[config.mk]
export PLATFORM = asap7
export DESIGN_NAME = affine_schedule_controller_flat
export DESIGN_NICKNAME = d
export VERILOG_FILES = /design/src/rtl/affine_ctrl_pkg.sv /design/src/rtl/affine_schedule_controller_if.sv /design/src/rtl/affine_ctrl_level.sv /design/src/rtl/affine_schedule_controller.sv /design/src/flat_wrapper.sv
export SDC_FILE = /design/constraint.sdc
export NUM_CORES = 1
export LEC_CHECK = 0
export BUFFER_PORTS_ARGS = -buffer_cell BUFx2_ASAP7_75t_R
export CAP_MARGIN = 20
export CORE_MARGIN = 1.5
export CORE_UTILIZATION = 30
export CORNER = TC
export CTS_CLUSTER_SIZE = 24
export DETAILED_ROUTE_END_ITERATION = 12
export PLACE_DENSITY = 0.51
export SETUP_SLACK_MARGIN = 30.0
export SYNTH_ARGS = -nofsm -noshare
export SYNTH_HDL_FRONTEND = slang
export SYNTH_SLANG_ARGS = --single-unit
[constraint.sdc]
# times in ps, capacitances in fF
create_clock -name clk -period 1700 [get_ports clk]
set_clock_uncertainty 10 [all_clocks]
set_input_delay 510 -clock clk [delete_from_list [all_inputs] [get_ports clk]]
set_output_delay 510 -clock clk [all_outputs]
set_load 0.5 [all_outputs]
[src/rtl/affine_ctrl_pkg.sv]
// Shared types for the affine schedule controller.
//   NUM_DIMS    loop-nest depth; index 0 is the outermost level
//   CTR_W       width of each iteration variable and extent field
//   TIME_W      width of the cycle counter, offset, strides and schedule times
//   sched_cfg_t schedule configuration bundle (offset, per-level extent and stride)
package affine_ctrl_pkg;

    localparam int NUM_DIMS = 3;
    localparam int CTR_W    = 16;
    localparam int TIME_W   = 32;

    typedef logic [CTR_W-1:0]  ctr_t;
    typedef logic [TIME_W-1:0] time_t;

    typedef ctr_t  [NUM_DIMS-1:0] ctr_vec_t;
    typedef time_t [NUM_DIMS-1:0] time_vec_t;

    typedef struct packed {
        time_t    offset;
        ctr_vec_t extent;
        time_vec_t stride;
    } sched_cfg_t;

endpackage

[src/rtl/affine_schedule_controller_if.sv]
// Port bundle between the schedule config / buffer side and the controller.
//   flush     synchronous restart of the schedule state
//   en        global advance enable
//   cfg       schedule configuration (sampled only on rst or flush)
//   valid     fire strobe towards the buffer wen/ren
//   ctrl_vars iteration vector towards the buffer address logic
//   done      sticky, set once the final iteration has fired
// master: drives flush/en/cfg and observes the outputs; slave: the controller.
interface affine_schedule_controller_if;
    import affine_ctrl_pkg::*;

    logic       flush;
    logic       en;
    sched_cfg_t cfg;
    logic       valid;
    ctr_vec_t   ctrl_vars;
    logic       done;

    modport master (
        output flush, en, cfg,
        input  valid, ctrl_vars, done
    );

    modport slave (
        input  flush, en, cfg,
        output valid, ctrl_vars, done
    );

endinterface

[src/rtl/affine_ctrl_level.sv]
// One level of the affine loop nest: holds the iteration variable and the
// schedule time of (outer vars, this var, inner vars all zero).
//   clk          clock
//   restart      synchronous restart (rst or flush)
//   fire         an iteration fired and the nest is not yet exhausted
//   carry_in     every inner level is saturated
//   extent       trip count minus 1 for this level
//   restart_time schedule offset loaded on restart
//   t            new time chosen by the advancing level
//   sat          variable has reached its extent
//   ctr          current variable value
//   lvl_time     schedule time at which this level's current value began
module affine_ctrl_level
    import affine_ctrl_pkg::*;
(
    input  logic  clk,
    input  logic  restart,
    input  logic  fire,
    input  logic  carry_in,
    input  ctr_t  extent,
    input  time_t restart_time,
    input  time_t t,
    output logic  sat,
    output ctr_t  ctr,
    output time_t lvl_time
);

    assign sat = (ctr >= extent);

    // With carry_in high this level is either the advancing level k
    // (not saturated) or one of the inner levels that wrap back to 0.
    always_ff @(posedge clk) begin
        if (restart) begin
            ctr      <= '0;
            lvl_time <= restart_time;
        end else if (fire && carry_in) begin
            ctr      <= sat ? '0 : ctr + ctr_t'(1);
            lvl_time <= t;
        end
    end

endmodule

[src/rtl/affine_schedule_controller.sv]
// Drives wen/ren and ctrl_vars for one unified-buffer port by walking an
// affine loop nest: each iteration fires when the free-running cycle count
// reaches offset + sum(stride[i] * var[i]), computed incrementally.
//   clk  clock
//   rst  synchronous active-high reset
//   bus  slave side of affine_schedule_controller_if
module affine_schedule_controller
    import affine_ctrl_pkg::*;
(
    input  logic                          clk,
    input  logic                          rst,
    affine_schedule_controller_if.slave   bus
);

    logic      restart;
    time_t     cyc;
    time_t     next_time;
    logic      done_q;
    ctr_vec_t  shadow_extent;
    time_vec_t shadow_stride;

    logic [NUM_DIMS-1:0] sat;
    logic [NUM_DIMS-1:0] carry;
    ctr_vec_t            vars;
    time_vec_t           lvl_time;
    time_t               t_next;
    logic                all_sat;
    logic                valid;
    logic                advance;

    assign restart = rst | bus.flush;

    // carry[i]: every level inside i is saturated
    assign carry[NUM_DIMS-1] = 1'b1;
    for (genvar i = 0; i < NUM_DIMS-1; i++) begin : g_carry
        assign carry[i] = carry[i+1] & sat[i+1];
    end

    assign all_sat = carry[0] & sat[0];

    // Priority encoder: the innermost unsaturated level wins because it is
    // assigned last. The default only matters when all levels are
    // saturated, and then no level consumes t_next.
    always_comb begin
        t_next = lvl_time[NUM_DIMS-1] + shadow_stride[NUM_DIMS-1];
        for (int i = 0; i < NUM_DIMS; i++) begin
            if (!sat[i]) begin
                t_next = lvl_time[i] + shadow_stride[i];
            end
        end
    end

    // Gating with restart suppresses the pulse in the abort cycle itself.
    assign valid   = bus.en && !done_q && !restart && (cyc >= next_time);
    assign advance = valid && !all_sat;

    for (genvar i = 0; i < NUM_DIMS; i++) begin : g_lvl
        affine_ctrl_level u_lvl (
            .clk          (clk),
            .restart      (restart),
            .fire         (advance),
            .carry_in     (carry[i]),
            .extent       (shadow_extent[i]),
            .restart_time (bus.cfg.offset),
            .t            (t_next),
            .sat          (sat[i]),
            .ctr          (vars[i]),
            .lvl_time     (lvl_time[i])
        );
    end

    always_ff @(posedge clk) begin
        if (restart) begin
            cyc           <= '0;
            next_time     <= bus.cfg.offset;
            done_q        <= 1'b0;
            shadow_extent <= bus.cfg.extent;
            shadow_stride <= bus.cfg.stride;
        end else if (bus.en) begin
            cyc <= cyc + time_t'(1);
            if (valid) begin
                if (all_sat) begin
                    done_q <= 1'b1;
                end else begin
                    next_time <= t_next;
                end
            end
        end
    end

    assign bus.valid     = valid;
    assign bus.ctrl_vars = vars;
    assign bus.done      = done_q;

endmodule

[src/flat_wrapper.sv]
// flat-port wrapper written by rule: the top's interface ports become plain ports
module affine_schedule_controller_flat import affine_ctrl_pkg::*;
  (clk, rst, bus_flush, bus_en, bus_cfg, bus_valid, bus_ctrl_vars, bus_done);
  affine_schedule_controller_if bus_i ();
  input  logic clk;
  input  logic rst;
  input wire logic [$bits(bus_i.flush)-1:0] bus_flush;
  input wire logic [$bits(bus_i.en)-1:0] bus_en;
  input wire logic [$bits(bus_i.cfg)-1:0] bus_cfg;
  output wire logic [$bits(bus_i.valid)-1:0] bus_valid;
  output wire logic [$bits(bus_i.ctrl_vars)-1:0] bus_ctrl_vars;
  output wire logic [$bits(bus_i.done)-1:0] bus_done;
  assign bus_i.flush = bus_flush;
  assign bus_i.en = bus_en;
  assign bus_i.cfg = bus_cfg;
  assign bus_valid = bus_i.valid;
  assign bus_ctrl_vars = bus_i.ctrl_vars;
  assign bus_done = bus_i.done;
  affine_schedule_controller u_core (.clk(clk), .rst(rst), .bus(bus_i));
endmodule
[asap7_excerpts/config.mk]
# Excerpt of asap7/config.mk
# The design's config.mk overrides what is set with ?=.
export DONT_USE_CELLS          = *x1p*_ASAP7* *xp*_ASAP7*
export DONT_USE_CELLS          += SDF* ICG*
export IO_PLACER_H             ?= M4
export IO_PLACER_V             ?= M5
export MIN_ROUTING_LAYER       ?= M2
export MIN_CLK_ROUTING_LAYER   ?= M4
export MAX_ROUTING_LAYER       ?= M7
[asap7_excerpts/tech.lef]
# Excerpt of asap7/lef/asap7_tech_1x_201209.lef
LAYER M1
  TYPE ROUTING ;
  DIRECTION VERTICAL ;
  PITCH 0.036 ;
  WIDTH 0.018 ;
END M1
LAYER M2
  TYPE ROUTING ;
  DIRECTION HORIZONTAL ;
  WIDTH 0.018 ;
  PITCH 0.045 0.036 ;
END M2
LAYER M3
  TYPE ROUTING ;
  DIRECTION VERTICAL ;
  PITCH 0.036 ;
  WIDTH 0.018 ;
END M3
LAYER M4
  TYPE ROUTING ;
  DIRECTION HORIZONTAL ;
  PITCH 0.048 ;
  WIDTH 0.024 ;
END M4
LAYER M5
  TYPE ROUTING ;
  DIRECTION VERTICAL ;
  PITCH 0.048 ;
  WIDTH 0.024 ;
END M5
LAYER M6
  TYPE ROUTING ;
  DIRECTION HORIZONTAL ;
  PITCH 0.064 ;
  WIDTH 0.032 ;
END M6
LAYER M7
  TYPE ROUTING ;
  DIRECTION VERTICAL ;
  PITCH 0.064 ;
  WIDTH 0.032 ;
  TYPE ROUTING ;
  DIRECTION VERTICAL ;
END M7
# Excerpt of asap7/lef/asap7sc7p5t_28_R_1x_220121a.lef
SITE asap7sc7p5t
  CLASS CORE ;
  SIZE 0.054 BY 0.270 ;
END asap7sc7p5t
[asap7_excerpts/setRC.tcl]
# Excerpt of asap7/setRC.tcl
# kohm/um and fF/um, for estimates until the routed wires are extracted.
set_layer_rc -layer M2 -resistance 4.62311E-02 -capacitance 1.84542E-01
set_layer_rc -layer M3 -resistance 3.63251E-02 -capacitance 1.53955E-01
set_layer_rc -layer M4 -resistance 2.03083E-02 -capacitance 1.89434E-01
set_layer_rc -layer M5 -resistance 1.93005E-02 -capacitance 1.71593E-01
set_layer_rc -layer M6 -resistance 1.18619E-02 -capacitance 1.76146E-01
set_layer_rc -layer M7 -resistance 1.25311E-02 -capacitance 1.47030E-01
set_wire_rc -signal -resistance 3.23151E-02 -capacitance 1.73323E-01
set_wire_rc -clock -resistance 5.13971E-02 -capacitance 1.44549E-01
[asap7_excerpts/cells.lib]
/* Excerpt of the cell library that the flow read, with its values unchanged. Cells: for some kinds
   of gate, the type with the most total area after synthesis of run 1. It also covers part of the
   worst setup path after layout of run 1. Delay tables are given for some arcs of that path, cut to
   the rows and columns near its slews and loads. Of an arc's conditions, only those that set its
   delay on the path are kept. Units and nominal conditions, the same in each file, are given once.
   Everything else is left out. */
/* asap7/lib/NLDM/asap7sc7p5t_AO_RVT_TT_nldm_211120.lib.gz */
library (asap7sc7p5t_AO_RVT_TT_nldm_211120) {
  delay_model : table_lookup;
  capacitive_load_unit (1,ff);
  leakage_power_unit : "1pW";
  time_unit : "1ps";
  voltage_unit : "1V";
  input_threshold_pct_fall : 50;
  input_threshold_pct_rise : 50;
  nom_temperature : 25;
  nom_voltage : 0.7;
  output_threshold_pct_fall : 50;
  output_threshold_pct_rise : 50;
  slew_lower_threshold_pct_fall : 10;
  slew_lower_threshold_pct_rise : 10;
  slew_upper_threshold_pct_fall : 90;
  slew_upper_threshold_pct_rise : 90;
  operating_conditions (PVT_0P7V_25C) {
    process : 1;
    temperature : 25;
    voltage : 0.7;
  }
  cell (AO21x1_ASAP7_75t_R) {
    area : 0.08748;
    leakage_power () {
      value : 121.333;
    }
    pin (Y) {
      direction : output;
      function : "(A1 * A2) + (B)";
    }
    pin (A1) {
      direction : input;
      capacitance : 0.556025;
      rise_capacitance : 0.556025;
      fall_capacitance : 0.547479;
    }
    pin (A2) {
      direction : input;
      capacitance : 0.57002;
      rise_capacitance : 0.57002;
      fall_capacitance : 0.56961;
    }
    pin (B) {
      direction : input;
      capacitance : 0.570737;
      rise_capacitance : 0.56451;
      fall_capacitance : 0.570737;
    }
  }
}
/* asap7/lib/NLDM/asap7sc7p5t_INVBUF_RVT_TT_nldm_220122.lib.gz */
library (asap7sc7p5t_INVBUF_RVT_TT_nldm_211120) {
  lu_table_template (delay_template_7x7_x1) {
    variable_1 : input_net_transition;
    variable_2 : total_output_net_capacitance;
  }
  cell (BUFx2_ASAP7_75t_R) {
    area : 0.0729;
    pin (Y) {
      direction : output;
      function : "A";
      timing () {
        related_pin : "A";
        timing_sense : positive_unate;
        timing_type : combinational;
        cell_rise (delay_template_7x7_x1) {
          index_1 ("20, 40");
          index_2 ("1.44, 2.88");
          values ( \
            "22.2077, 25.515", \
            "27.6291, 31.04" \
          );
        }
        cell_fall (delay_template_7x7_x1) {
          index_1 ("5, 10");
          index_2 ("1.44, 2.88, 5.76");
          values ( \
            "18.469, 21.5177, 26.7805", \
            "20.1543, 23.2247, 28.4881" \
          );
        }
      }
    }
    pin (A) {
      direction : input;
      capacitance : 0.534279;
      rise_capacitance : 0.534279;
      fall_capacitance : 0.53423;
    }
  }
  cell (INVx3_ASAP7_75t_R) {
    area : 0.0729;
    pin (Y) {
      direction : output;
      function : "!A";
      timing () {
        related_pin : "A";
        timing_sense : negative_unate;
        timing_type : combinational;
        cell_rise (delay_template_7x7_x1) {
          index_1 ("20, 40");
          index_2 ("5.76, 11.52");
          values ( \
            "17.0909, 24.6852", \
            "23.2044, 32.3012" \
          );
        }
      }
    }
    pin (A) {
      direction : input;
      capacitance : 1.76686;
      rise_capacitance : 1.76574;
      fall_capacitance : 1.76686;
    }
  }
}
/* asap7/lib/NLDM/asap7sc7p5t_OA_RVT_TT_nldm_211120.lib.gz */
library (asap7sc7p5t_OA_RVT_TT_nldm_211120) {
  lu_table_template (delay_template_7x7_x1) {
    variable_1 : input_net_transition;
    variable_2 : total_output_net_capacitance;
  }
  cell (OA21x2_ASAP7_75t_R) {
    area : 0.10206;
    leakage_power () {
      value : 177.822;
    }
    pin (Y) {
      direction : output;
      function : "(A1 * B) + (A2 * B)";
    }
    pin (A1) {
      direction : input;
      capacitance : 0.554684;
      rise_capacitance : 0.547145;
      fall_capacitance : 0.554684;
    }
    pin (A2) {
      direction : input;
      capacitance : 0.584891;
      rise_capacitance : 0.583924;
      fall_capacitance : 0.584891;
    }
    pin (B) {
      direction : input;
      capacitance : 0.572654;
      rise_capacitance : 0.572654;
      fall_capacitance : 0.565111;
    }
  }
  cell (OAI21x1_ASAP7_75t_R) {
    area : 0.11664;
    pin (Y) {
      direction : output;
      function : "(!A1 * !A2) + (!B)";
      timing () {
        related_pin : "B";
        timing_sense : negative_unate;
        timing_type : combinational;
        when : "(!A1 * A2)";
        cell_fall (delay_template_7x7_x1) {
          index_1 ("10, 20, 40");
          index_2 ("1.44, 2.88, 5.76");
          values ( \
            "11.8825, 16.1018, 24.424", \
            "15.0063, 19.373, 27.5656", \
            "19.4435, 25.0625, 34.3845" \
          );
        }
      }
    }
    pin (A1) {
      direction : input;
      capacitance : 1.1124;
      rise_capacitance : 1.1124;
      fall_capacitance : 1.09705;
    }
    pin (A2) {
      direction : input;
      capacitance : 0.952497;
      rise_capacitance : 0.952497;
      fall_capacitance : 0.952422;
    }
    pin (B) {
      direction : input;
      capacitance : 1.25069;
      rise_capacitance : 1.24855;
      fall_capacitance : 1.25069;
    }
  }
}
/* asap7/lib/NLDM/asap7sc7p5t_SEQ_RVT_TT_nldm_220123.lib */
library (asap7sc7p5t_SEQ_RVT_TT_nldm_220123) {
  cell (DFFHQNx1_ASAP7_75t_R) {
    area : 0.2916;
    leakage_power () {
      value : 229.737;
    }
    pin (QN) {
      direction : output;
      function : "IQN";
    }
    pin (CLK) {
      direction : input;
      capacitance : 0.474736;
      rise_capacitance : 0.474467;
      fall_capacitance : 0.474736;
    }
    pin (D) {
      direction : input;
      capacitance : 0.558822;
      rise_capacitance : 0.558822;
      fall_capacitance : 0.555706;
    }
    ff (IQN,IQNN) {
      clocked_on : "CLK";
      next_state : "!D";
    }
  }
}
/* asap7/lib/NLDM/asap7sc7p5t_SIMPLE_RVT_TT_nldm_211120.lib.gz */
library (asap7sc7p5t_SIMPLE_RVT_TT_nldm_211120) {
  lu_table_template (delay_template_7x7_x1) {
    variable_1 : input_net_transition;
    variable_2 : total_output_net_capacitance;
  }
  cell (AND3x1_ASAP7_75t_R) {
    area : 0.08748;
    pin (Y) {
      direction : output;
      function : "(A * B * C)";
      timing () {
        related_pin : "C";
        timing_sense : positive_unate;
        timing_type : combinational;
        cell_rise (delay_template_7x7_x1) {
          index_1 ("80, 160");
          index_2 ("0.72, 1.44");
          values ( \
            "33.3822, 37.2865", \
            "39.6781, 43.7865" \
          );
        }
      }
    }
    pin (A) {
      direction : input;
      capacitance : 0.589755;
      rise_capacitance : 0.589102;
      fall_capacitance : 0.589755;
    }
    pin (B) {
      direction : input;
      capacitance : 0.553015;
      rise_capacitance : 0.553015;
      fall_capacitance : 0.541101;
    }
    pin (C) {
      direction : input;
      capacitance : 0.55229;
      rise_capacitance : 0.55229;
      fall_capacitance : 0.539277;
    }
  }
  cell (NOR2x1_ASAP7_75t_R) {
    area : 0.08748;
    leakage_power () {
      value : 82.0628;
    }
    pin (Y) {
      direction : output;
      function : "(!A * !B)";
      timing () {
        related_pin : "A";
        timing_sense : negative_unate;
        timing_type : combinational;
        cell_rise (delay_template_7x7_x1) {
          index_1 ("10, 20");
          index_2 ("0.72, 1.44, 2.88");
          values ( \
            "11.0345, 13.9278, 19.6124", \
            "13.4771, 16.6966, 22.4117" \
          );
        }
      }
    }
    pin (A) {
      direction : input;
      capacitance : 1.00136;
      rise_capacitance : 0.963743;
      fall_capacitance : 1.00136;
    }
    pin (B) {
      direction : input;
      capacitance : 1.01718;
      rise_capacitance : 1.01718;
      fall_capacitance : 1.01471;
    }
  }
  cell (XNOR2x2_ASAP7_75t_R) {
    area : 0.16038;
    leakage_power () {
      value : 236.537;
    }
    pin (Y) {
      direction : output;
      function : "(A * B) + (!A * !B)";
    }
    pin (A) {
      direction : input;
      capacitance : 0.972655;
      rise_capacitance : 0.968393;
      fall_capacitance : 0.972655;
    }
    pin (B) {
      direction : input;
      capacitance : 0.940348;
      rise_capacitance : 0.940348;
      fall_capacitance : 0.83577;
    }
  }
}
# == Yosys cells after proc, flatten, opt, wreduce, memory -nomap -nowiden ==
# Cells that the tools add are included.
# op_classes
n_lt_le_gt_ge,4
mux,16
bitwise,3
reduce_logical,16
add_sub_neg,7
n_eq_ne,1
# ops
operator,n
32-bit two-way mux,13
32-bit adder,3
"16-bit by 1-bit adder with 16-bit output, second input constant",3
16-bit greater-or-equal comparator,3
16-bit two-way mux,3
"32-bit by 1-bit adder with 32-bit output, second input constant",1
32-bit greater-or-equal comparator,1
2-bit nonzero test,5
1-bit logical AND,6
3-bit AND reduction,2
1-bit logical NOT,3
1-bit AND,2
"2-bit by 1-bit inequality test with 1-bit output, second input constant",1
1-bit OR,1
# totals
wordCells,62
out_inout_bits,50
ff_bits,353
in_bits,180

# == Logic depth before layout (Yosys ltp) ==
# Gate-level depths: netlist of run 1.
# depth
ltp_word,8
depth_mapped,14

# == Cells and area by module ==
# Synthesis of run 1 repeated with hierarchy kept, for this count alone.
# unflattened
hier_cells,3067
area_unflattened_um2,365.637
# by_module_without_submodules
module,instances,area_per_inst_um2,cells_per_inst
affine_schedule_controller,1,244.346,2032
affine_ctrl_level,3,40.430,345

# == Worst setup path after synthesis of run 1 ==
# No wires, ideal clock.
# synth_path
kind,input to output
startpoint,input port rst
endpoint,output port bus_valid
cell_stages,4
arrival_time_ps,611.0
setup_slack_ps,569.0
cell_sequence,NOR2x1 > AND3x1 > OAI21x1 > INVx3
# synth_via
elab_chain_cells,4
# synth_lines
element,line,source
start: declaration,flat_wrapper.sv:6,input logic rst;
1-bit OR,affine_schedule_controller.sv:31,assign restart = rst | bus.flush;
1-bit logical NOT,affine_schedule_controller.sv:54,assign valid = bus.en && !done_q && !restart && (cyc >= next_time);
1-bit logical AND (2 in series),affine_schedule_controller.sv:54,
end: declaration,flat_wrapper.sv:10,output wire logic [$bits(bus_i.valid)-1:0] bus_valid;
# No other way between the ends.

# == Worst setup path after layout of run 1 ==
# Same ends and word-level chain as after synthesis.

# == The excerpt's cells in the synthesized netlist of run 1 ==
# synth_cells_by_type
cell_type,n,area_um2
DFFHQNx1,321,93.604
XNOR2x2,147,23.576
AO21x1,219,19.158
NOR2x1,180,15.746
OA21x2,144,14.697
BUFx2,128,9.331
OAI21x1,62,7.232
AND3x1,78,6.823
INVx3,1,0.073
other types (38),1203,133.057
all cells,2483,323.297

# == Cell delays on the worst setup path of the routed design of run 1 ==
# Loads are pin plus wire capacitance. Wire resistance can move a delay away from a plain table lookup.
# layout_launch
kind,input to output
input_arrival_ps,510.0
# layout_path_arcs
cell_type,pins,edges,wire_delay_in_ps,in_slew_ps,fanout,load_fF,arc_delay_ps,out_arrival_ps
BUFx2,A -> Y,fall -> fall,0.1,0.2,2,1.80,17.6,527.6
NOR2x1,A -> Y,fall -> rise,0.1,11.0,1,0.66,11.0,538.8
BUFx3,A -> Y,rise -> rise,0.0,11.1,43,40.10,48.6,587.4
AND3x1,C -> Y,rise -> rise,24.6,156.4,1,1.41,43.3,655.3
OAI21x1,B -> Y,rise -> fall,0.1,20.9,4,4.15,23.1,678.5
INVx3,A -> Y,fall -> rise,0.3,32.6,9,7.36,22.7,701.6
BUFx2,A -> Y,rise -> rise,1.7,30.5,1,1.61,25.3,728.6
# layout_capture
arrival_time_ps,729.1
required_time_ps,1180.0
setup_slack_ps,450.9

==> results of run 1 <==
==> cells by family (layout without fill, tap and decap cells) <==
kind of cell / count (synthesis) / count (layout)
adder cells (fa/ha/maj): 82 / 82
flip-flops: 321 / 321
XOR/XNOR: 255 / 255
AO/OA/AOI/OAI: 748 / 748
AND/OR/NAND/NOR: 789 / 789
buffers and inverters: 288 / 428
==> metal layers <==
| layer | global-route usage | vias to the layer above | part of all wire |
|---|---|---|---|
| M1 | - | 8963 | - |
| M2 | 0.195 | 13300 | 0.40 |
| M3 | 0.175 | 1217 | 0.48 |
| M4 | 0.0226 | 241 | 0.074 |
| M5 | 0.0230 | 2 | 0.044 |
| M6 | 0 | 0 | 0 |
| M7 | 0 | - | 0 |
==> per-stage QoR <==
stage / cell area, sq um / std cells
global route: 350 / 2926
detailed placement: 339 / 2887
CTS: 350 / 2926
floorplan: 323 / 2483
finish: 350 / 2926
global placement: 339 / 2887
==> power groups by stage <==
| stage | combinational [W] | sequential, W | clock [W] |
|---|---|---|---|
| 6_report | 0.000265 | 0.000280 | 0.000209 |
| 5_1_grt | 0.000275 | 0.000281 | 0.000219 |
| 4_1_cts | 0.000264 | 0.000280 | 0.000213 |
| 3_5_place_dp | 0.000263 | 0.000286 | 0 |
| 3_3_place_gp | 0.000263 | 0.000286 | 0 |
| 2_1_floorplan | 0.000237 | 0.000269 | 0 |
==> cell type report <==
cell class / count / area (sq um) / share of cell area
multi-input cells: 1874 / 213 / 0.608
flip-flops and latches: 321 / 93.6 / 0.267
repair buffers: 240 / 17.7 / 0.0506
clock buffers: 32 / 9.05 / 0.0259
well taps: 303 / 8.84 / 0.0252
inverters: 149 / 6.56 / 0.0187
clock inverters: 7 / 1.43 / 0.00408
==> cell usage in the layout (no fill, tap or decap), types with 14 or more instances in the layout <==
cell type and instances:
OA211x2_ASAP7_75t_R 68, AO22x1_ASAP7_75t_R 35, INVx1_ASAP7_75t_R 147, AO221x1_ASAP7_75t_R 35
AOI21x1_ASAP7_75t_R 44, NOR2x1_ASAP7_75t_R 180, OA31x2_ASAP7_75t_R 17, BUFx16f_ASAP7_75t_R 19
NAND2x1_ASAP7_75t_R 127, OA22x2_ASAP7_75t_R 14, MAJx2_ASAP7_75t_R 79, XOR2x2_ASAP7_75t_R 104
OR2x2_ASAP7_75t_R 103, OA21x2_ASAP7_75t_R 144, AOI221x1_ASAP7_75t_R 23, OR4x1_ASAP7_75t_R 38
AO21x1_ASAP7_75t_R 219, DFFHQNx1_ASAP7_75t_R 321, BUFx2_ASAP7_75t_R 230, OAI21x1_ASAP7_75t_R 62
AND2x2_ASAP7_75t_R 133, AND3x1_ASAP7_75t_R 78, AOI22x1_ASAP7_75t_R 20, XNOR2x2_ASAP7_75t_R 147
OR3x1_ASAP7_75t_R 68, AND4x1_ASAP7_75t_R 34, AO211x2_ASAP7_75t_R 16
==> final timing paths <==
kind / end / slack (ps) / cells after the start
worst max register to register: u_core.g_lvl[2].u_lvl.ctr[12] / 947 / 10
worst min register to register: u_core.g_lvl[1].u_lvl.lvl_time[25] / 52 / 1
worst max-delay path: bus_valid / 451 / 7
worst min-delay path: u_core.g_lvl[1].u_lvl.lvl_time[25] / 52 / 1
==> state kept, by name, summed over array words and instances (netlist names) <==
register	count
u_core.g_lvl.u_lvl.lvl_time	65
u_core.shadow_stride	96
u_core.g_lvl.u_lvl.ctr	48
u_core.next_time	31
u_core.shadow_extent	48
u_core.cyc	32
u_core.bus.done	1
==> critical path, stage by stage <==
cell                 delay [ps]
BUFx2_ASAP7_75t_R            18
NOR2x1_ASAP7_75t_R           11
BUFx3_ASAP7_75t_R            49
AND3x1_ASAP7_75t_R           43
OAI21x1_ASAP7_75t_R          23
INVx3_ASAP7_75t_R            23
BUFx2_ASAP7_75t_R            25
==> metrics.md, run 1 <==
| Metric | Value |
|---|---|
| Run status | `complete, no violations` |
| Startpoint class of the critical path | `input port` |
| Proportion of synthesized flip-flops having asynchronous set or reset | `0` |
| Top cells by count, synth | `321 x DFFHQNx1_ASAP7_75t_R, 219 x AO21x1_ASAP7_75t_R, 180 x NOR2x1_ASAP7_75t_R, 147 x INVx1_ASAP7_75t_R, 147 x XNOR2x2_ASAP7_75t_R` |
| Clock buffers created by TritonCTS | `22` |
| DRT iter0 DRCs | `502` |
| Largest family of logic cells by synthesized area | `compound AO/OA/AOI/OAI gates` |
| Gpl congestion | `0.607` |
| Number of endpoints with negative hold slack in the final report | `0` |
| Switching power | `~0.00025 W` |
| Maximum VDD drop | `between 0.0015 and 0.002 V` |
| Syn-to-layout area delta | `8.24%` |
| Data required time at the worst endpoint | `1180 ps` |
| Count of cells resized by post-cts repair | `0` |
| Remaining DRCs | `0` |
| Synth Instances | `2483` |
| Final WL | `9450 um` |
| Vias in the first global route | `21400` |
| Path category of the worst min-delay check | `flop to flop` |
| Clock slew at reported path FFs | `between 15 and 20 ps` |
| Die area | `about 1300 sq um` |
| Wire length of the first global-routing pass | `13400 um` |
| Number of rows created at floorplan | `121` |
| DR vias | `23800` |
| Routed via count divided by cell count | `just over 8` |
| Floorplan die height | `35.8 um` |
| F_max | `around 0.8 GHz` |
| Layout net count | `2791` |
| Start-to-end type of the worst setup path | `input port to output pin` |
| Area share of the largest cell type after synthesis | `0.290` |
| Final Slew Violations | `0` |
| Global Route Usage Sum | `0.0854` |
| Width of the die | `35.8 um` |
| Worst Hold Margin | `52.0 ps` |
| Number of violations of the max-capacitance limit | `0` |
| Average detailed-routed wire length per instance | `around 3.2 um` |
| Post-route worst setup slack | `451 ps` |
| Total M3 wirelength after detailed routing | `approximately 4500 um` |
| Post-Syn Nets | `2666` |
| Post-synth top flop | `DFFHQNx1_ASAP7_75t_R` |
| Combinational share of power | `0.352` |
| Number of storage elements in the synthesis netlist | `roughly 320` |
| Largest area contributor in the synthesized netlist | `DFFHQNx1_ASAP7_75t_R` |
| CTS root buf | `BUFx8_ASAP7_75t_R` |
| GR Overflow Total | `0` |
| Port bufs | `229` |
| Remaining antenna violation count after routing | `0` |
| Type of element capturing the critical path | `output pin` |
| Count of endpoints failing setup in the final report | `0` |
| Fraction of layout instances using a drive strength above 1 | `0.431` |
| Core area | `~1100 sq um` |
| Avg Inst Size Synth | `0.130 sq um` |
| Hold Path Origin | `u_core.g_lvl[1].u_lvl.lvl_time[25]` |
| Launch point of the critical path | `rst` |
| Aggregate negative setup slack | `0 ps` |
| Syn Std Cell Area | `323 sq um` |
| Worst Max-Slew Pin Slew | `258 ps` |
| Beginning of the worst register-to-register path | `u_core.g_lvl[1].u_lvl.ctr[14]` |
| Switching part of the total | `0.331` |
| Antenna cells | `0` |
| Unrepaired setup endpoints after global routing | `false` |
| M4 wirelength from detailed routing | `704 um` |
| Leak pwr | `291 nW` |
| Total chip power | `approximately 0.00075 W` |
| Setup bufs post-CTS | `0` |
| Xor and xnor fraction of the mapped netlist area | `0.127` |
| Count of hold-fix buffers inserted at cts | `0` |
| Buffer depth of the longest clock path | `3` |
| IO Count | `230` |
| TritonRoute pass-1 iters | `4` |
| Level count of the clock H-tree | `1` |
| Worst slack after detailed placement | `about 450 ps` |
| Number of sinks on the clock net | `321` |
| Total number of yosys warnings | `1` |
| Arrival time reported for the critical path endpoint | `729 ps` |
| Shortest period the worst path allows | `1249 ps` |
| Total routed wire length on the M2 layer | `~3800 um` |
| Compound-cell area share of the yosys netlist | `0.276` |
| Tcrit/Tclk final | `0.735` |
| Clock share of power | `0.277` |
| Remaining max-slew budget at the tightest pin | `0.193` |
| PwrDens | `2150 nW/um^2` |
| Clock Latency Late Sink | `104 ps` |
| Simple-gate portion of the synthesized area | `0.221` |
| Fraction of the core area covered by cells at the end of the flow | `0.327` |
| Most repeated cell in the gate-level netlist after synthesis | `DFFHQNx1_ASAP7_75t_R` |
| Seq/Total Area, Yosys | `0.290` |
| Post-detail-place hpwl | `approximately 7600 um` |
| Layout filler cell count | `5018` |
| Adder-cell share of the synthesized area | `0.0340` |
| Count of unique library cells instantiated by Yosys | `47` |
| Peak fanout along the critical path | `43` |
| Pin count of the biggest net entering global routing | `67` |
| Sequential Power Share | `0.371` |
| Power Internal | `~0.00050 W` |
| Starting utilization of the core area | `0.302` |
| Clock tree from TritonCTS | `done` |
| Synth area leaders | `DFFHQNx1_ASAP7_75t_R 29%, XNOR2x2_ASAP7_75t_R 7.3%, AO21x1_ASAP7_75t_R 5.9%, XOR2x2_ASAP7_75t_R 5.2%, NOR2x1_ASAP7_75t_R 4.9%` |
No activity file was read; power rests on OpenSTA's default activity.
==> run 2: changes to the inputs <==
- ABC_AREA: unset -> 1
- PLACE_DENSITY: 0.51 -> 0.52
- clock period: 1700 -> 1040 ps (I/O delays scaled with it)
==> run 2 against run 1 <==
Against the previous run:
- power up 76%
- first-iteration DRC count down 25%
- hold slack worse by 9.0 ps
- worst setup slack worse by 230 ps
- area after synthesis up 14%
- wire length up 2.4%
- sequential power up 61%
- die area up 13%
- critical endpoint unchanged
==> metrics.md, run 2 <==
| Metric | Value |
|---|---|
| Final Slew Violations | `0 (unchanged)` |
| Multi-input gate area | `247 sq um (+16%)` |
| Remaining antenna violation count after routing | `0 (unchanged)` |
| Type of element capturing the critical path | `output pin` |
| IO Count | `230 (unchanged)` |
| Maximum VDD drop | `0.00119 V (-39%)` |
| CTS root buf | `BUFx8_ASAP7_75t_R` |
| M4 wirelength from detailed routing | `572 um (-19%)` |
| Startpoint class of the critical path | `input port` |
| Post-detail-place hpwl | `7950 um (+4.9%)` |
| Layout net count | `3565 (+28%)` |
| Level count of the clock H-tree | `1 (unchanged)` |
| Synth Instances | `3223 (+30%)` |
| Peak fanout along the critical path | `11 (-74%)` |
| Pin count of the biggest net entering global routing | `80 (+19%)` |
| Gpl congestion | `0.577 (-4.9%)` |
| Global Route Usage Sum | `0.0790 (-0.00634)` |
| Fraction of the core area covered by cells at the end of the flow | `0.326 (-0.00113)` |
| Starting utilization of the core area | `0.302 (+0.000337)` |
| Vias in the first global route | `24000 (+12%)` |
| Core area | `1220 sq um (+14%)` |
| Port bufs | `229 (unchanged)` |
| Average detailed-routed wire length per instance | `2.60 um (-19%)` |
| Synth area leaders | `DFFHQNx1_ASAP7_75t_R 25%, AOI21x1_ASAP7_75t_R 11%, NOR2x1_ASAP7_75t_R 11%, NAND2x1_ASAP7_75t_R 7.8%, OAI21x1_ASAP7_75t_R 7.4%` |
| Layout filler cell count | `6140 (+22%)` |
| Total number of yosys warnings | `1 (unchanged)` |
| Syn Std Cell Area | `368 sq um (+14%)` |
| Width of the die | `38.0 um (+6.2%)` |
| Avg Inst Size Synth | `0.114 sq um (-12%)` |
| Total routed wire length on the M2 layer | `4330 um (+13%)` |
| F_max | `~1.2 GHz` |
| Number of cells after detailed placement | `3681 (+28%)` |
| Data required time at the worst endpoint | `718 ps (-462 ps)` |
| Shortest period the worst path allows | `about 800 ps` |
| Aggregate negative setup slack | `0 ps (unchanged)` |
| TritonRoute pass-1 iters | `4 (unchanged)` |
| Remaining DRCs | `0 (unchanged)` |
| Clock tree from TritonCTS | `done` |
| Register area | `93.6 sq um (unchanged)` |
| Count of hold-fix buffers inserted at cts | `0 (unchanged)` |
| Leak pwr | `320 nW (+9.8%)` |
| Floorplan die height | `38.0 um (+6.2%)` |
| Worst Max-Slew Pin Slew | `294 ps (+35.4 ps)` |
| Proportion of synthesized flip-flops having asynchronous set or reset | `0 (unchanged)` |
| Top cells by count, synth | `467 x NOR2x1_ASAP7_75t_R, 419 x INVx1_ASAP7_75t_R, 355 x AOI21x1_ASAP7_75t_R, 329 x NAND2x1_ASAP7_75t_R, 321 x DFFHQNx1_ASAP7_75t_R` |
| Run status | `complete, no violations` |
| Most flops, register | `u_core.shadow_stride` |
| Post-Layout Cell Count | `3721 (+27%)` |
| Fraction of layout instances using a drive strength above 1 | `0.249 (-0.182)` |
| DRT iter0 DRCs | `374 (-25%)` |
| Max FFs per register | `96 (unchanged)` |
| Number of endpoints with negative hold slack in the final report | `0 (unchanged)` |
| Die area | `1450 sq um (+13%)` |
| Final WL | `9680 um (+2.4%)` |
| DR vias | `26200 (+10%)` |
| Total M3 wirelength after detailed routing | `4320 um (-4.1%)` |
| Path category of the worst min-delay check | `flop to flop` |
| GR Overflow Total | `0 (unchanged)` |
| Antenna cells | `0 (unchanged)` |
| Remaining max-slew budget at the tightest pin | `0.0825 (-0.111)` |
| Count of endpoints failing setup in the final report | `0 (unchanged)` |
| Most repeated cell in the gate-level netlist after synthesis | `NOR2x1_ASAP7_75t_R` |
| Post-Syn Nets | `3406 (+28%)` |
| Clock slew at reported path FFs | `16 ps (about the same)` |
| Count of cells resized by post-cts repair | `0 (unchanged)` |
| Unrepaired setup endpoints after global routing | `false` |
| Clock buffers created by TritonCTS | `22 (unchanged)` |
| Leading registers by flop count | `u_core.shadow_stride: 96 flops, u_core.g_lvl.u_lvl.lvl_time: 65 flops` |
| Largest area contributor in the synthesized netlist | `DFFHQNx1_ASAP7_75t_R` |
| Seq/Total Area, Yosys | `0.254 (-0.0354)` |
| PwrDens | `3350 nW/um^2 (+55%)` |
| Total chip power | `0.00133 W (+76%)` |
| Worst slack after detailed placement | `217 ps (-233 ps)` |
| Post-synth top flop | `DFFHQNx1_ASAP7_75t_R` |
| Leading cell types in the layout, fill and taps excluded | `467 x NOR2x1_ASAP7_75t_R, 417 x INVx1_ASAP7_75t_R, 355 x AOI21x1_ASAP7_75t_R` |
| Number of storage elements in the synthesis netlist | `321 (unchanged)` |
| Routed via count divided by cell count | `7.04 (-13%)` |
| Number of rows created at floorplan | `129 (+6.6%)` |
| Number of violations of the max-capacitance limit | `0 (unchanged)` |
| Number of sinks on the clock net | `321 (unchanged)` |
| Most common cell after layout, fill and taps aside | `NOR2x1_ASAP7_75t_R` |
| Arrival time reported for the critical path endpoint | `495 ps (-234 ps)` |
| Tcrit/Tclk final | `0.786` |
| Start-to-end type of the worst setup path | `input port to output pin` |
| Buffer depth of the longest clock path | `3 (unchanged)` |
| Count of unique library cells instantiated by Yosys | `35 (-26%)` |
| Wire length of the first global-routing pass | `14100 um (+5.0%)` |
| Setup bufs post-CTS | `0 (unchanged)` |
| Area share of the largest cell type after synthesis | `0.254 (-0.0354)` |
| Post-route worst setup slack | `223 ps (-228 ps)` |
| Clock Latency Late Sink | `103 ps (about the same)` |
| Syn-to-layout area delta | `7.75%` |
-- run 2: cell type report --
class | count | area share
repair buffers | 247 | 0.0473
clock buffers | 27 | 0.0177
inverters | 433 | 0.0485
multi-input cells | 2357 | 0.622
clock inverters | 13 | 0.00511
flip-flops and latches | 321 | 0.236
well taps | 323 | 0.0237
-- run 2: logic make-up after synthesis --
family                   after synthesis  synth area share
XOR/XNOR                             185            0.0805
buffers and inverters                545            0.0759
flip-flops                           321             0.254
AND/OR/NAND/NOR                     1195             0.294
AO/OA/AOI/OAI                        941             0.282
adder cells (fa/ha/maj)               36            0.0134
-- run 2: worst paths after layout --
kind,start,end,slack (ps),depth (start not counted)
setup / recovery,rst,bus_valid,223,7
hold / removal,u_core.g_lvl[1].u_lvl.ctr[13],u_core.g_lvl[1].u_lvl.ctr[13],43,1
setup reg to reg,u_core.g_lvl[0].u_lvl.ctr[11],u_core.g_lvl[1].u_lvl.lvl_time[30],328,14
hold reg to reg,u_core.g_lvl[1].u_lvl.ctr[13],u_core.g_lvl[1].u_lvl.ctr[13],43,1
-- run 2: where the power goes --
| part | total (W) | internal (W) | switching (W) |
|---|---|---|---|
| registers | 0.000452 | 0.000406 | 0.0000466 |
| clock network | 0.000307 | 0.000151 | 0.000156 |
| logic | 0.000569 | 0.000236 | 0.000333 |
| total | 0.00133 | 0.000792 | 0.000536 |
-- run 2: routing by layer --
layer  track usage  vias to the layer above  part of all wire
M1               -                    10700                 -
M2           0.198                    14400              0.45
M3           0.150                      884              0.45
M4          0.0131                      208             0.059
M5          0.0235                        0             0.047
M6               0                        0                 0
M7               0                        -                 0
-- run 2: critical path, cell delays in order --
cell,delay [ps]
BUFx2_ASAP7_75t_R,21
NOR2x1_ASAP7_75t_R,24
AND3x1_ASAP7_75t_R,37
INVx1_ASAP7_75t_R,14
AOI21x1_ASAP7_75t_R,17
BUFx3_ASAP7_75t_R,34
BUFx2_ASAP7_75t_R,28
-- run 2: through the flow --
stage          instance area [sq um]  hold slack, ps
2_1_floorplan                    368            41.4
3_3_place_gp                     388            43.0
3_5_place_dp                     388            43.2
4_1_cts                          397            43.4
5_1_grt                          397            44.8
6_report                         397            43.0
==> run 3: changes to the inputs <==
- clock period: 1040 -> 750 ps (I/O delays scaled with it)
==> run 3 against run 2 <==
Against the previous run:
- global-route usage about the same
- via count down 0.53%
- hold slack about the same
- largest cell class unchanged
==> metrics.md, run 3 (synthesis results as in run 2) <==
| Metric | Value |
|---|---|
| Remaining antenna violation count after routing | `0 (unchanged)` |
| Switching power | `0.000731 W (+36%)` |
| Worst hold path depth | `1 (unchanged)` |
| Post-detail-place hpwl | `8110 um (+2.1%)` |
| Remaining max-slew budget at the tightest pin | `0.0628 (-0.0197)` |
| Path category of the worst min-delay check | `flop to flop` |
| Multi-input gate area | `247 sq um (unchanged)` |
| Die area | `1450 sq um (unchanged)` |
| Clock buffers created by TritonCTS | `21 (-4.5%)` |
| Clock share of power | `0.227 (-0.004)` |
| Global Route Usage Sum | `0.0793 (+0.000298)` |
| Routed via count divided by cell count | `7.00 (-0.55%)` |
| FF-to-FF path depth | `13 (-1)` |
| Core area | `1220 sq um (unchanged)` |
| M2 usage in global routing | `0.199 (+0.000864)` |
| Floorplan die height | `38.0 um (unchanged)` |
| Cell Chain, Critical Path | `INVx1, AND2x2, OR3x1, NOR2x1, AND3x1, AND2x2, NAND2x1, INVx1, OAI21x1, AOI21x1, BUFx2` |
| Syn-to-layout area delta | `7.77% (about the same)` |
| Remaining DRCs | `0 (unchanged)` |
| F_max | `around 1.5 GHz` |
| Wire length of the first global-routing pass | `14100 um (-0.12%)` |
| TritonRoute pass-1 iters | `6 (+2)` |
| Fraction of layout instances using a drive strength above 1 | `0.249 (about the same)` |
| Vias in the first global route | `23600 (-1.4%)` |
| Number of rows created at floorplan | `129 (unchanged)` |
| Final WL | `9820 um (+1.4%)` |
| Leading registers by flop count | `u_core.shadow_stride: 96 flops, u_core.g_lvl.u_lvl.lvl_time: 65 flops` |
| Layout net count | `3569 (+0.11%)` |
| Number of violations of the max-capacitance limit | `0 (unchanged)` |
| Count of hold-fix buffers inserted at cts | `0 (unchanged)` |
| Antenna cells | `0 (unchanged)` |
| Peak fanout along the critical path | `4 (-7)` |
| Register area | `93.6 sq um (unchanged)` |
| Leak pwr | `321 nW (+0.42%)` |
| Final Slew Violations | `0 (unchanged)` |
| Aggregate negative setup slack | `0 ps (unchanged)` |
| Most flops, register | `u_core.shadow_stride` |
| Level count of the clock H-tree | `1 (unchanged)` |
| Post-route worst setup slack | `91.3 ps (-132 ps)` |
| Data required time at the worst endpoint | `515 ps (-203 ps)` |
| Sequential Power Share | `0.342 (about the same)` |
| Placed cell areas | `389 sq um (+0.20%)` |
| Number of endpoints with negative hold slack in the final report | `0 (unchanged)` |
| Buffer depth of the longest clock path | `3 (unchanged)` |
| Arrival time reported for the critical path endpoint | `424 ps (-71 ps)` |
| GR Overflow Total | `0 (unchanged)` |
| DRT iter0 DRCs | `382 (+2.1%)` |
| Maximum VDD drop | `0.00212 V (+77%)` |
| Count of endpoints failing setup in the final report | `0 (unchanged)` |
| CTS root buf | `BUFx8_ASAP7_75t_R` |
| DR vias | `26100 (-0.53%)` |
| Worst slack after detailed placement | `131 ps (-86.3 ps)` |
| Combinational share of power | `0.431 (+0.002)` |
| Leading cell types in the layout, fill and taps excluded | `467 x NOR2x1_ASAP7_75t_R, 417 x INVx1_ASAP7_75t_R, 355 x AOI21x1_ASAP7_75t_R` |
| Type of element capturing the critical path | `output pin` |
| Critical Path Max Stage Delay | `71 ps (+34 ps)` |
| PwrDens | `4640 nW/um^2 (+39%)` |
| Fraction of the core area covered by cells at the end of the flow | `0.326 (about the same)` |
| Most common cell after layout, fill and taps aside | `NOR2x1_ASAP7_75t_R` |
| GR Util M3 | `0.152 (+0.00126)` |
| Starting utilization of the core area | `0.302 (unchanged)` |
| Cell area after layout | `397 sq um (about the same)` |
| Layout filler cell count | `6091 (-0.80%)` |
| Start-to-end type of the worst setup path | `flop to output pin` |
| Setup bufs post-CTS | `0 (unchanged)` |
| Shortest period the worst path allows | `~660 ps` |
| Switching part of the total | `0.397 (-0.00652)` |
| Gpl congestion | `0.599 (+3.8%)` |
| Clock tree from TritonCTS | `done` |
| Power Internal | `0.00111 W (+40%)` |
| M4 layer usage reported by global route | `0.0142 (+0.00106)` |
| IO Count | `230 (unchanged)` |
| Max FFs per register | `96 (unchanged)` |
| Number of sinks on the clock net | `321 (unchanged)` |
| Critical-path cell with the highest stage delay | `DFFHQNx1_ASAP7_75t_R` |
| Clock slew at reported path FFs | `17 ps (about the same)` |
| Port bufs | `229 (unchanged)` |
| Count of cells resized by post-cts repair | `0 (unchanged)` |
| Average detailed-routed wire length per instance | `2.64 um (+1.4%)` |
| Pin count of the biggest net entering global routing | `116 (+45%)` |
| Worst Max-Slew Pin Slew | `300 ps (+6.31 ps)` |
| Grt peak-use layer | `M2` |
| Width of the die | `38.0 um (unchanged)` |
| Startpoint class of the critical path | `flop` |
| Tcrit/Tclk final | `0.878` |
| Run status | `complete, no violations` |
| Unrepaired setup endpoints after global routing | `false` |
| Clock Latency Late Sink | `99 ps (-4 ps)` |
## run 3: metal layers
| layer | up-vias | part of all wire | routed length, um |
|---|---|---|---|
| M6 | 0 | 0 | 0 |
| M4 | 190 | 0.058 | 567 |
| M2 | 14400 | 0.45 | 4400 |
| M7 | - | 0 | 0 |
| M3 | 848 | 0.45 | 4430 |
| M1 | 10700 | - | - |
| M5 | 4 | 0.042 | 409 |
## run 3: path summary, 6_finish.rpt
check | slack, ps | end | from
worst min register to register | 43 | u_core.g_lvl[1].u_lvl.ctr[13] | u_core.g_lvl[1].u_lvl.ctr[13]
worst max register to register | 198 | u_core.g_lvl[1].u_lvl.lvl_time[28] | u_core.g_lvl[1].u_lvl.ctr[9]
worst max-delay path | 91 | bus_valid | u_core.next_time[22]
worst min-delay path | 43 | u_core.g_lvl[1].u_lvl.ctr[13] | u_core.g_lvl[1].u_lvl.ctr[13]
## run 3: per-stage QoR
| stage | hold slack [ps] | power (W) | cells |
|---|---|---|---|
| after global placement | 43.6 | 0.00144 | 3686 |
| after floorplan | 41.4 | 0.00132 | 3223 |
| after global routing | 45.9 | 0.00191 | 3722 |
| final | 43.0 | 0.00184 | 3722 |
| after CTS | 43.5 | 0.00185 | 3722 |
| after detailed placement | 43.5 | 0.00144 | 3686 |
## run 3: cell type report
| class | instances | share of cell area |
|---|---|---|
| Clock buffer | 29 | 0.0194 |
| Clock inverter | 7 | 0.00162 |
| Inverter | 433 | 0.0485 |
| Multi-Input combinational cell | 2357 | 0.622 |
| Sequential cell | 321 | 0.236 |
| Tap cell | 323 | 0.0237 |
| Timing Repair Buffer | 252 | 0.0493 |
## run 3: critical path, delay by kind of cell, from the launching register on
| kind | cells | cell delay, ps |
|---|---|---|
| and+or+nand+nor | 6 | 138 |
| buffers and inverters | 3 | 73 |
| DFF | 1 | 71 |
| AOI/OAI and AO/OA | 2 | 42 |
## run 3: power by group through the flow
stage | Clock [W] | Sequential (W) | Combinational, W
after floorplan | 0 | 0.000625 | 0.000700
after global placement | 0 | 0.000646 | 0.000791
after detailed placement | 0 | 0.000645 | 0.000791
after CTS | 0.000426 | 0.000631 | 0.000794
after global routing | 0.000441 | 0.000634 | 0.000831
final | 0.000418 | 0.000631 | 0.000793
